`src/rtl/ddr3_pkg.sv`:
```
// Shared definitions for the DDR3 user-interface read path.
package ddr3_pkg;

  typedef enum logic [1:0] {
    StIdle,
    StIssue,
    StDrain,
    StDone
  } state_e;

  localparam logic [2:0] CMD_READ  = 3'b001;
  localparam logic [2:0] CMD_WRITE = 3'b000;

  // 128-bit burst index to user-interface byte address.
  localparam int unsigned BURST_SHIFT = 3;

endpackage

```
`src/rtl/ddr3_read_control.sv`:
```
// Issues a run of 128-bit read bursts to the DDR3 user interface with flow control
// and forwards the returned data to the read FIFO, tagging the final burst.
module ddr3_read_control
  import ddr3_pkg::*;
#(
  parameter int unsigned MAX_OUTSTANDING = 16,
  parameter int unsigned APP_ADDR_W      = 27
) (
  input  logic                  ddr3_domain_clk,
  input  logic                  reset,
  input  logic [22:0]           ddr3_rd_start_addr,
  input  logic [23:0]           ddr3_rd_burst_cnt,
  input  logic                  enable_reading,
  output logic                  reading_done,
  output logic                  app_en,
  output logic [2:0]            app_cmd,
  output logic [APP_ADDR_W-1:0] app_addr,
  input  logic                  app_rdy,
  input  logic [127:0]          app_rd_data,
  input  logic                  app_rd_data_valid,
  output logic                  ddr3_rd_fifo_wr_en,
  output logic [127:0]          ddr3_rd_fifo_input_dat,
  output logic                  ddr3_rd_fifo_input_tlast,
  input  logic                  ddr3_rd_fifo_almost_full,
  output logic                  ddr3_rd_sync_err
);

  state_e      state;
  logic [22:0] burst_addr;
  logic [23:0] burst_cnt;
  logic [23:0] issued;
  logic [23:0] returned;
  logic [5:0]  outstanding;

  logic        accept;
  logic        busy;
  logic        ret_ok;
  logic        ret_bad;
  logic        issue_ok;
  logic [22:0] burst_addr_nxt;
  logic [23:0] issued_nxt;
  logic [5:0]  outstanding_nxt;

  assign app_cmd = CMD_READ;

  always_comb begin
    accept          = app_en & app_rdy;
    busy            = (state == StIssue) || (state == StDrain);
    // Data is legitimate only while a sequence runs and a command is still owed data.
    ret_ok          = app_rd_data_valid && busy && (returned < issued);
    ret_bad         = app_rd_data_valid && !ret_ok;
    burst_addr_nxt  = burst_addr + 23'(accept);
    issued_nxt      = issued + 24'(accept);
    outstanding_nxt = outstanding + 6'(accept) - 6'(ret_ok);
    issue_ok        = (issued_nxt < burst_cnt) &&
                      (32'(outstanding_nxt) < MAX_OUTSTANDING) &&
                      !ddr3_rd_fifo_almost_full;
  end

  always_ff @(posedge ddr3_domain_clk) begin
    if (reset) begin
      state                    <= StIdle;
      burst_addr               <= '0;
      burst_cnt                <= '0;
      issued                   <= '0;
      returned                 <= '0;
      outstanding              <= '0;
      reading_done             <= 1'b0;
      app_en                   <= 1'b0;
      app_addr                 <= '0;
      ddr3_rd_fifo_wr_en       <= 1'b0;
      ddr3_rd_fifo_input_dat   <= '0;
      ddr3_rd_fifo_input_tlast <= 1'b0;
      ddr3_rd_sync_err         <= 1'b0;
    end else begin
      ddr3_rd_fifo_wr_en       <= 1'b0;
      ddr3_rd_fifo_input_tlast <= 1'b0;
      if (ret_bad) begin
        ddr3_rd_sync_err <= 1'b1;
      end
      if (ret_ok) begin
        ddr3_rd_fifo_wr_en       <= 1'b1;
        ddr3_rd_fifo_input_dat   <= app_rd_data;
        ddr3_rd_fifo_input_tlast <= (returned + 24'd1 == burst_cnt);
        returned                 <= returned + 24'd1;
      end

      unique case (state)
        StIdle, StDone: begin
          reading_done <= (state == StDone);
          if (enable_reading) begin
            burst_addr   <= ddr3_rd_start_addr;
            burst_cnt    <= ddr3_rd_burst_cnt;
            issued       <= '0;
            returned     <= '0;
            outstanding  <= '0;
            reading_done <= 1'b0;
            app_addr     <= APP_ADDR_W'(ddr3_rd_start_addr) << BURST_SHIFT;
            app_en       <= (ddr3_rd_burst_cnt != 24'd0) && !ddr3_rd_fifo_almost_full;
            state        <= (ddr3_rd_burst_cnt == 24'd0) ? StDone : StIssue;
          end
        end
        StIssue: begin
          burst_addr  <= burst_addr_nxt;
          issued      <= issued_nxt;
          outstanding <= outstanding_nxt;
          app_addr    <= APP_ADDR_W'(burst_addr_nxt) << BURST_SHIFT;
          // A presented command is never withdrawn, whatever the FIFO says.
          if (app_en && !app_rdy) begin
            app_en <= 1'b1;
          end else if (issued_nxt == burst_cnt) begin
            app_en <= 1'b0;
            state  <= StDrain;
          end else begin
            app_en <= issue_ok;
          end
        end
        StDrain: begin
          outstanding <= outstanding_nxt;
          if (ret_ok && (returned + 24'd1 == burst_cnt)) begin
            state <= StDone;
          end
        end
        default: state <= StIdle;
      endcase
    end
  end

endmodule
```
`config.mk`:
```
export PLATFORM = asap7
export DESIGN_NAME = ddr3_read_control
export DESIGN_NICKNAME = d
export VERILOG_FILES = /design/src/rtl/ddr3_pkg.sv /design/src/rtl/ddr3_read_control.sv
export SDC_FILE = /design/constraint.sdc
export NUM_CORES = 1
export LEC_CHECK = 0
export BUFFER_PORTS_ARGS = -buffer_cell BUFx4_ASAP7_75t_R
export CELL_PAD_IN_SITES_DETAIL_PLACEMENT = 0
export CELL_PAD_IN_SITES_GLOBAL_PLACEMENT = 1
export CORE_MARGIN = 1.5
export CORE_UTILIZATION = 40
export CORNER = BC
export DETAILED_ROUTE_END_ITERATION = 8
export PLACE_DENSITY_LB_ADDON = 0.05
export SETUP_SLACK_MARGIN = 50.0
export SYNTH_ARGS = -nofsm -noshare
export SYNTH_HDL_FRONTEND = slang
export SYNTH_SLANG_ARGS = --single-unit
```
`constraint.sdc`:
```
# times in ps, capacitances in fF
create_clock -name ddr3_domain_clk -period 1241 [get_ports ddr3_domain_clk]
set_input_delay 186.15 -clock ddr3_domain_clk [delete_from_list [all_inputs] [get_ports ddr3_domain_clk]]
set_output_delay 186.15 -clock ddr3_domain_clk [all_outputs]
set_load 2 [all_outputs]
```
==> results.ini, run 1 <==
[timing]
fin_skew_ps = 7.74
tns_ps = 0
setup_viol = 0
relSlewSlack = 0.193
min_period_over_period = 0.575
worstMarginPinSlew_ps = 258
rsz0062_at_grt = false
finalCriticalPeriod_ps = 713
final_max_slew_viol_count = 0
max_freq_mhz = 1400
report.final.hold_viol_count = 0

[logic_synthesis]
synthCells = 1646
syn_area_um2 = 199
synth.avg_cell_area_um2 = 0.121
synth_seq_cells = 236
synth.distinct_cells = 43
yosysWarnings = 1
ys_async_sr_fraction = 0
seq_area_frac_synth = 0.346
ys.flop_type = DFFHQNx1

[place]
portBuffers = 336
gp_congestion = 0.570
dpl_cell_area_um2 = 228
hpwl_um = 4020

[routing]
vias = 15776
wl_m4_um = 555
dr.pass1.iters = 4
wl_per_cell_um = 2.81
drt_iter0_markers = 406
wl_m3_um = 2610
vias_per_cell = 7.75
m2Wirelength_um = 2280
drc = 0
ant_nets = 0
routed_wl_um = 5710

[run]
drv_cap = 0

[floorplanning]
core-area_um2 = 493
die_w_um = 25.3
die_h_um = 25.3
die_area_um2 = 640
num_rows = 82
start_util = 0.404
pin_count = 344

[pwr]
p_per_area_nw_per_um2 = 3200
peakVddDrop_uv = 1440
total_leakage_power_nw = 163

[cells_and_area]
area_delta_synth_final_pct = 17.7
final_area_um2 = 234
layout-drive-gt1-share = 0.403
nNetsFinal = 2049
multiInputGateArea_um2 = 109
fillers = 2572
regArea_um2 = 68.8
antenna_cells = 0

[clock_tree]
clockBufferDepth = 3
cts.sinks = 236
clk_pin_slew_worst_paths_ps = 12
h-tree-depth = 1
cts_tree = built
holdBufCountCts = 0
clock_latency_ps = 66
numCtsBuffers = 15
cts-root-buf = BUFx8
post-cts-setup-buffer-count = 0
ctsResizeCount = 0

[critical_path]
path_common_cell = XNOR2x2
slowest_delay_ps = 76
crit_chain = XNOR2x2 > OA211x2 > AND4x1 > OA211x2 > OAI21x1 > BUFx6f > BUFx16f > NAND2x2 > BUFx6f > XNOR2x2 > OR2x2 > FAx1 > INVx1 > OR4x1 > OA21x2 > XNOR2x2 > OR4x1 > AO21x1 > OR3x1 > AO211x2 > AOI211x1
crit_slowest_cell = DFFHQNx1
cp_num_buf_inv = 4
critPathCaptureType = flip-flop
cpLargestDelayFamily = simple AND/OR/NAND/NOR gates
worstPathArrival_ps = 766
r2r-start = issued[10]
crit_required_ps = 1294
crit_path_max_fanout = 155
timing_worst_setup_path_type = reg -> reg
crit_path_start_kind = flip-flop
crit_path_start = issued[10]

[worst_hold_path]
min-delay-start = outstanding[5]
min_path_type = reg -> reg

[global_routing]
grtUsageTotal = 0.102
grt_max_degree = 156
grt_pass1_vias = 13845
grt_pass1_wl_um = 8360
overflow = 0

[outcome]
status = finished, final reports clean

==> registers in the layout, indices dropped and copies added, names as in the netlist <==
name / flops
ddr3_rd_fifo_input_dat: 128
burst_cnt: 24
issued: 24
returned: 24
app_addr: 23
outstanding: 6
state: 2
app_en: 1
ddr3_rd_fifo_input_tlast: 1
ddr3_rd_fifo_wr_en: 1
ddr3_rd_sync_err: 1
reading_done: 1
==> cell type report <==
type | count | area share
Clock buffer | 20 | 0.0227
Clock inverter | 2 | 0.000747
Inverter | 250 | 0.0469
Multi-Input combinational cell | 1015 | 0.464
Sequential cell | 236 | 0.294
Tap cell | 164 | 0.0204
Tie cell | 7 | 0.00131
Timing Repair Buffer | 342 | 0.150
==> layout by cell type, fill, tap and decap left out, types with 4 or more instances in the layout <==
cell and count:
BUFx16f 13, NAND3x1 4, NAND2x1 61, AND3x1 44, OA21x2 40, NOR3x1 4
OAI21x1 25, OA211x2 174, MAJx2 7, OAI22x1 4, AOI21x1 24, NOR2x1 24
OR2x2 31, XNOR2x1 5, AOI211x1 9, OR4x1 40, AND4x1 11, XOR2x2 16
BUFx4 336, AOI22x1 7, AO21x1 226, XNOR2x2 65, AO221x1 13, AND2x2 46
OR3x1 72, TIELOx1 6, AO22x1 17, DFFHQNx1 236, AO32x1 17, INVx1 248
OR5x1 15
==> final timing paths <==
path / endpoint / slack (ps) / cells past startpoint
hold / removal: outstanding[5] / 52 / 2
setup reg to reg: app_en / 528 / 21
setup / recovery: app_en / 528 / 21
hold reg to reg: outstanding[5] / 52 / 2
==> tightest hold or removal path, stage by stage, from the launching register on <==
cell	delay, ps
DFFHQNx1	44
OAI21x1	7
AND3x1	11
==> kinds of logic after synthesis <==
group | synth area share
xor gates and xnor gates | 0.0697
adders and majority gates | 0.00564
other | 0.000440
buffers and inverters | 0.108
AOI/OAI and AO/OA | 0.303
DFF | 0.346
and+or+nand+nor | 0.167
==> report_power, final <==
group	internal, mW	switching (mW)
logic	0.102	0.0931
registers	0.310	0.0172
clock network	0.120	0.106
total	0.533	0.216
==> cells in the mapped netlist (3+ instances only) <==
library cell  instances  area share
AND2x2               46       0.020
AND3x1               44       0.019
AND4x1               11      0.0056
AND5x1                3      0.0018
AO21x1              226       0.099
AO221x1              13      0.0095
AO22x1               17       0.011
AO32x1               17       0.010
AOI211x1              9      0.0079
AOI21x1              24       0.014
AOI22x1               7      0.0051
BUFx2               139       0.051
DFFHQNx1            236        0.35
INVx1               249       0.055
MAJx2                 7      0.0046
NAND2x1              62       0.027
NAND3x1               4      0.0032
NOR2x1               24       0.011
NOR3x1                4      0.0032
OA211x2             174        0.10
OA21x2               40       0.021
OAI21x1              25       0.015
OAI22x1               4      0.0029
OR2x2                31       0.014
OR3x1                72       0.032
OR4x1                40       0.021
OR5x1                15      0.0088
XNOR2x1               5      0.0044
XNOR2x2              65       0.052
XOR2x2               16       0.013
==> per-stage QoR <==
stage / utilization / total power, mW / instances / hold WS, ps / setup slack (ps)
2_1_floorplan: - / 0.481 / 1651 / 47.6 / 754
3_3_place_gp: 0.464 / 0.531 / 2013 / 49.6 / 582
3_5_place_dp: 0.464 / 0.531 / 2013 / 49.7 / 589
4_1_cts: 0.475 / 0.753 / 2035 / 50.6 / 627
5_1_grt: 0.475 / 0.770 / 2036 / 52.4 / 508
6_report: 0.475 / 0.749 / 2036 / 51.6 / 528
==> layer usage <==
metal,up-vias,part of all wire,track usage
M1,6107,-,-
M2,8507,0.40,0.241
M3,933,0.46,0.197
M4,229,0.097,0.0349
M5,0,0.048,0.0278
M6,0,0,0
M7,-,0,0
Note: power is estimated with default switching activity, not from simulation.
==> run 2: changes to the inputs <==
--- a/config.mk
+++ b/config.mk
@@ -5,11 +5,12 @@
 export SDC_FILE = /design/constraint.sdc
 export NUM_CORES = 1
 export LEC_CHECK = 0
+export ABC_AREA = 1
 export BUFFER_PORTS_ARGS = -buffer_cell BUFx4_ASAP7_75t_R
 export CELL_PAD_IN_SITES_DETAIL_PLACEMENT = 0
 export CELL_PAD_IN_SITES_GLOBAL_PLACEMENT = 1
 export CORE_MARGIN = 1.5
-export CORE_UTILIZATION = 40
+export CORE_UTILIZATION = 39
 export CORNER = BC
 export DETAILED_ROUTE_END_ITERATION = 8
 export PLACE_DENSITY_LB_ADDON = 0.05
==> constraint.sdc (replaced) <==
# times in ps, capacitances in fF
create_clock -name ddr3_domain_clk -period 620 [get_ports ddr3_domain_clk]
set_input_delay 93 -clock ddr3_domain_clk [delete_from_list [all_inputs] [get_ports ddr3_domain_clk]]
set_output_delay 93 -clock ddr3_domain_clk [all_outputs]
set_load 2 [all_outputs]
==> run 2 against run 1 <==
  * Global-route usage fell by 0.67 points
  * Worst setup slack worse by 380 ps
  * Synthesized area is 1.8% higher
  * Non-clock buffer count is 3 higher
  * Core utilization is 0.13 points lower
  * Via count decreased by 3.7%
  * First-iteration DRC count fell by 54%
==> results.ini, run 2 <==
[outcome]
status = finished, final reports clean

[clock_tree]
h-tree-depth = 1
numCtsBuffers = 15
cts-root-buf = BUFx8
holdBufCountCts = 0
clk_pin_slew_worst_paths_ps = 14
clock_latency_ps = 67
cts_tree = built
ctsResizeCount = 0
cts.sinks = 236
post-cts-setup-buffer-count = 0
clockBufferDepth = 3

[routing]
drt_iter0_markers = 185
dr.pass1.iters = 4
vias_per_cell = 7.20
drc = 0
ant_nets = 0
wl_per_cell_um = 2.59
routed_wl_um = 5470
vias = 15186

[place]
gp_congestion = 0.561
portBuffers = 336
pre_cts_slack_ps = 134
dpl_cell_area_um2 = 235
hpwl_um = 4080

[timing]
tns_ps = 0
final_max_slew_viol_count = 0
max_freq_mhz = 2130
finalCriticalPeriod_ps = 470
relSlewSlack = 0.227
fin_ws_ps = 150
min_period_over_period = 0.758
setup_viol = 0
fin_skew_ps = 6.47
rsz0062_at_grt = false
report.final.hold_viol_count = 0
worstMarginPinSlew_ps = 247

[pwr]
power_mw = 3.11
peakVddDrop_uv = 4660
p_per_area_nw_per_um2 = 12900
total_leakage_power_nw = 164

[logic_synthesis]
synth_top_area_share = 0.340
yosysMostFrequentCell = OA21x2
synth.distinct_cells = 47
yosysTopAreaCell = DFFHQNx1
synthCells = 1671
synthTopCellsByCount = OA21x2 (336), INVx1 (266), DFFHQNx1 (236), NAND2x1 (125), NOR2x1 (105)
ys_async_sr_fraction = 0
synth_seq_cells = 236
yosysWarnings = 1
syn_area_um2 = 203
netlist_top_cells_area = DFFHQNx1 (34%), OA21x2 (17%), INVx1 (5.7%), NAND2x1 (5.4%), NOR2x1 (4.5%)
synth.avg_cell_area_um2 = 0.121
ys.flop_type = DFFHQNx1
seq_area_frac_synth = 0.340

[critical_path]
critPathCaptureType = flip-flop
crit_path_start_kind = flip-flop
crit_path_max_fanout = 23
r2r_setup_slack_ps = 150
crit_end = app_en
worstPathArrival_ps = 525
r2r-start = state[0]
crit_required_ps = 675
timing_worst_setup_path_type = reg -> reg
reg2reg_to = app_en
crit_path_start = state[0]
reg2regPathDepth = 23

[global_routing]
overflow = 0
grt_max_degree = 159
grt_pass1_wl_um = 8120
grt_pass1_vias = 13865
grtUsageTotal = 0.0956

[worst_hold_path]
whs_path_depth = 1
min_path_type = reg -> reg

[cells_and_area]
layout-drive-gt1-share = 0.462
area_delta_synth_final_pct = 19.2
final_cell_mix = OA21x2 (336), BUFx4 (336), INVx1 (264), DFFHQNx1 (236), NAND2x1 (125)
regMostFlops = ddr3_rd_fifo_input_dat
nNetsFinal = 2116
final_area_um2 = 242
antenna_cells = 0
largest_register_ffs = 128

[floorplanning]
die_area_um2 = 665
pin_count = 344
die_w_um = 25.8
num_rows = 83
die_h_um = 25.8
core-area_um2 = 509
start_util = 0.398

[run]
drv_cap = 0

-- run 2: cell count changes after synthesis, sizes merged, moves of 37 or more --
cell,change
AO21,-170
AOI21,+37
BUF,-39
NAND2,+81
NOR2,+92
OA21,+296
OA211,-153
OAI21,+37
OR3,-70
XNOR2,-56
-- run 2: cell families after synthesis --
family,share of synthesized area
fa+ha+maj,0.00554
buf+inv,0.102
flops,0.340
xor+xnor,0.0527
compound gates,0.296
simple gates,0.204
other cells,0.000432
-- run 2: report_power, final --
group / leakage (nW) / internal [mW] / switching (mW) / total (mW)
registers: 38.7 / 0.784 / 0.113 / 0.897
logic: 119 / 0.825 / 0.914 / 1.74
clock network: 5.63 / 0.243 / 0.228 / 0.470
total: 164 / 1.85 / 1.25 / 3.11
-- run 2: through the flow --
stage               utilization  instances  hold WS [ps]
CTS                       0.473       2106          42.2
global placement          0.461       2080          41.7
finish                    0.474       2108          41.7
floorplan                     -       1676          40.2
detailed placement        0.461       2081          41.9
global route              0.474       2108          43.1
-- run 2: layout make-up --
cell class	instances	area, um^2
inverters	273	12.5
tie cells	7	0.306
fillers	2744	268
repair buffers	345	36.0
multi-input cells	1056	113
well taps	166	4.84
clock buffers	20	5.28
flip-flops and latches	236	68.8
clock inverters	5	0.554
-- run 2: layer usage --
metal / wire length [um] / GRT usage / vias up
M2: 2300 / 0.226 / 8274
M5: 217 / 0.0239 / 2
M6: 0 / 0 / 0
M1: - / - / 5920
M3: 2440 / 0.182 / 772
M7: 0 / 0 / -
M4: 514 / 0.0355 / 218
-- run 2: worst max-delay path, stage by stage, from the launching register on --
cell and delay (ps):
DFFHQNx1 41, INVx1 33, NAND2x2 55, NAND2x2 23, OA211x2 35, OAI21x1 7, NOR2x1 16, NAND3x2 21
NOR2x2 14, INVx1 11, NAND2x1 9, NAND2x1 13, FAx1 24, AO32x1 30, XOR2x2 27, NAND2x1 7
AO21x1 17, NOR2x1 10, OAI21x1 10, AOI21x1 11, NAND2x1 9, NOR2x1 10, NAND3x1 8, AOI21x1 9
-- run 2: worst min path at each step --
stage | startpoint | end | slack [ps]
finish | returned[8] | returned[8] | 42
global route | ddr3_rd_burst_cnt[4] | burst_cnt[4] | 43
CTS | returned[8] | returned[8] | 42
detailed placement | returned[8] | returned[8] | 42
global placement | returned[8] | returned[8] | 42
floorplan | returned[8] | returned[8] | 40
==> run 3: changes to the inputs <==
--- a/config.mk
+++ b/config.mk
@@ -5,7 +5,7 @@
 export SDC_FILE = /design/constraint.sdc
 export NUM_CORES = 1
 export LEC_CHECK = 0
-export ABC_AREA = 1
+export ABC_AREA = 0
 export BUFFER_PORTS_ARGS = -buffer_cell BUFx4_ASAP7_75t_R
 export CELL_PAD_IN_SITES_DETAIL_PLACEMENT = 0
 export CELL_PAD_IN_SITES_GLOBAL_PLACEMENT = 1
==> constraint.sdc (replaced) <==
# times in ps, capacitances in fF
create_clock -name ddr3_domain_clk -period 390 [get_ports ddr3_domain_clk]
set_input_delay 58.5 -clock ddr3_domain_clk [delete_from_list [all_inputs] [get_ports ddr3_domain_clk]]
set_output_delay 58.5 -clock ddr3_domain_clk [all_outputs]
set_load 2 [all_outputs]
==> run 3 against run 2 <==
  * The run now ends with setup timing unresolved
  * Cell count rose by 1.8%
  * Critical path depth fell by 5
  * Critical endpoint unchanged
  * Die area fell by 1.6%
==> results.ini, run 3 (same netlist as run 1, synthesis figures left out) <==
[outcome]
status = complete, but fails checks
violations = setup timing

[floorplanning]
die_h_um = 25.6
die_area_um2 = 655
core-area_um2 = 506
die_w_um = 25.6
start_util = 0.393
pin_count = 344
num_rows = 83

[clock_tree]
cts.sinks = 236
holdBufCountCts = 0
clk_pin_slew_worst_paths_ps = 15
cts-root-buf = BUFx8
numCtsBuffers = 15
clock_latency_ps = 64
cts_tree = built
clockBufferDepth = 3
h-tree-depth = 1

[routing]
dr.pass1.iters = 4
wl_per_cell_um = 2.77
routed_wl_um = 5940
vias_per_cell = 7.65
vias = 16418
ant_nets = 0
drt_iter0_markers = 404
drc = 0

[timing]
worstMarginPinSlew_ps = 140
setup_viol = 1
relSlewSlack = 0.563
min_period_over_period = 1.02
report.final.hold_viol_count = 0
final_max_slew_viol_count = 0
finalCriticalPeriod_ps = 398
fin_ws_ps = -7.94
fin_skew_ps = 6.23
max_freq_mhz = 2510
tns_ps = -7.94
rsz0062_at_grt = true

[run]
drv_cap = 0

[pwr]
power_mw = 2.47
p_per_area_nw_per_um2 = 10100
total_leakage_power_nw = 180
peakVddDrop_uv = 4310

[cells_and_area]
final_common_cell = BUFx4
layout-drive-gt1-share = 0.440
antenna_cells = 0
nNetsFinal = 2155
regMostFlops = ddr3_rd_fifo_input_dat
final_cell_mix = BUFx4 (336), INVx1 (246), DFFHQNx1 (236), AO21x1 (226), OA211x2 (174)
fin_cells = 2146
final_area_um2 = 246
largest_register_ffs = 128
area_delta_synth_final_pct = 23.4

[global_routing]
grt_pass1_wl_um = 8570
grt_max_degree = 136
grt_pass1_vias = 14484
grtUsageTotal = 0.103
overflow = 0

[worst_hold_path]
min_path_type = in -> reg

[critical_path]
crit_required_ps = 443
crit_path_start_kind = flip-flop
critPathCaptureType = flip-flop
timing_worst_setup_path_type = reg -> reg
crit_path_max_fanout = 3
worstPathArrival_ps = 451

[place]
portBuffers = 336
gp_congestion = 0.577
hpwl_um = 4240
dp.cells = 2105
pre_cts_slack_ps = -9.50
dpl_cell_area_um2 = 237

run 3: worst paths after layout:
check,startpoint,endpoint,slack (ps),cells past startpoint
worst min-delay path,app_rd_data[52],ddr3_rd_fifo_input_dat[52],17,2
worst max-delay path,returned[15],app_en,-8,18
worst min register to register,outstanding[5],outstanding[5],51,2
worst max register to register,returned[15],app_en,-8,18
run 3: worst max-delay path, stage by stage, from the launching register on:
cell and delay (ps):
DFFHQNx1 41, XNOR2x2 25, AND4x1 27, AND4x1 24
OA211x2 21, OAI21x1 12, NAND2x2 12, XNOR2x2 26
OR2x2 19, FAx1 20, INVx1 14, OR4x1 25
OA21x2 14, XNOR2x2 19, OR4x1 23, AO21x1 17
OR3x1 20, AO211x2 18, AOI211x1 10
run 3: what timing repair did:
action                                  in CTS  in global routing
cloned                                       0                  2
endpoints found under the setup margin       6                 56
resized for setup                            8                 12
setup buffers                                3                 11
pin swaps                                    4                 23
run 3: layout make-up:
type                       count  area, um^2
fill                        2697         260
multi-input combinational   1015         109
sequential                   236        68.8
timing repair buffer         448        45.7
inverter                     250        11.0
clock buffer                  23        6.09
tap                          166        4.84
tie                            7       0.306
clock inverter                 1       0.102
run 3: where the power goes:
part / leakage (nW) / internal, mW / switching (mW)
Sequential: 38.7 / 0.986 / 0.0489
Clock: 6.08 / 0.438 / 0.343
Combinational: 135 / 0.344 / 0.310
Total: 180 / 1.77 / 0.702
run 3: per-layer routing:
metal	track usage	vias to the layer above	routed length (um)
M4	0.0294	238	531
M3	0.203	922	2720
M5	0.0314	2	321
M7	0	-	0
M6	0	0	0
M2	0.241	8939	2370
M1	-	6317	-
run 3: stage by stage:
step                hold WS (ps)   util
floorplan                   47.6      -
global placement            49.3  0.468
detailed placement          49.7  0.468
CTS                         14.0  0.481
global route                13.0  0.486
finish                      17.5  0.486
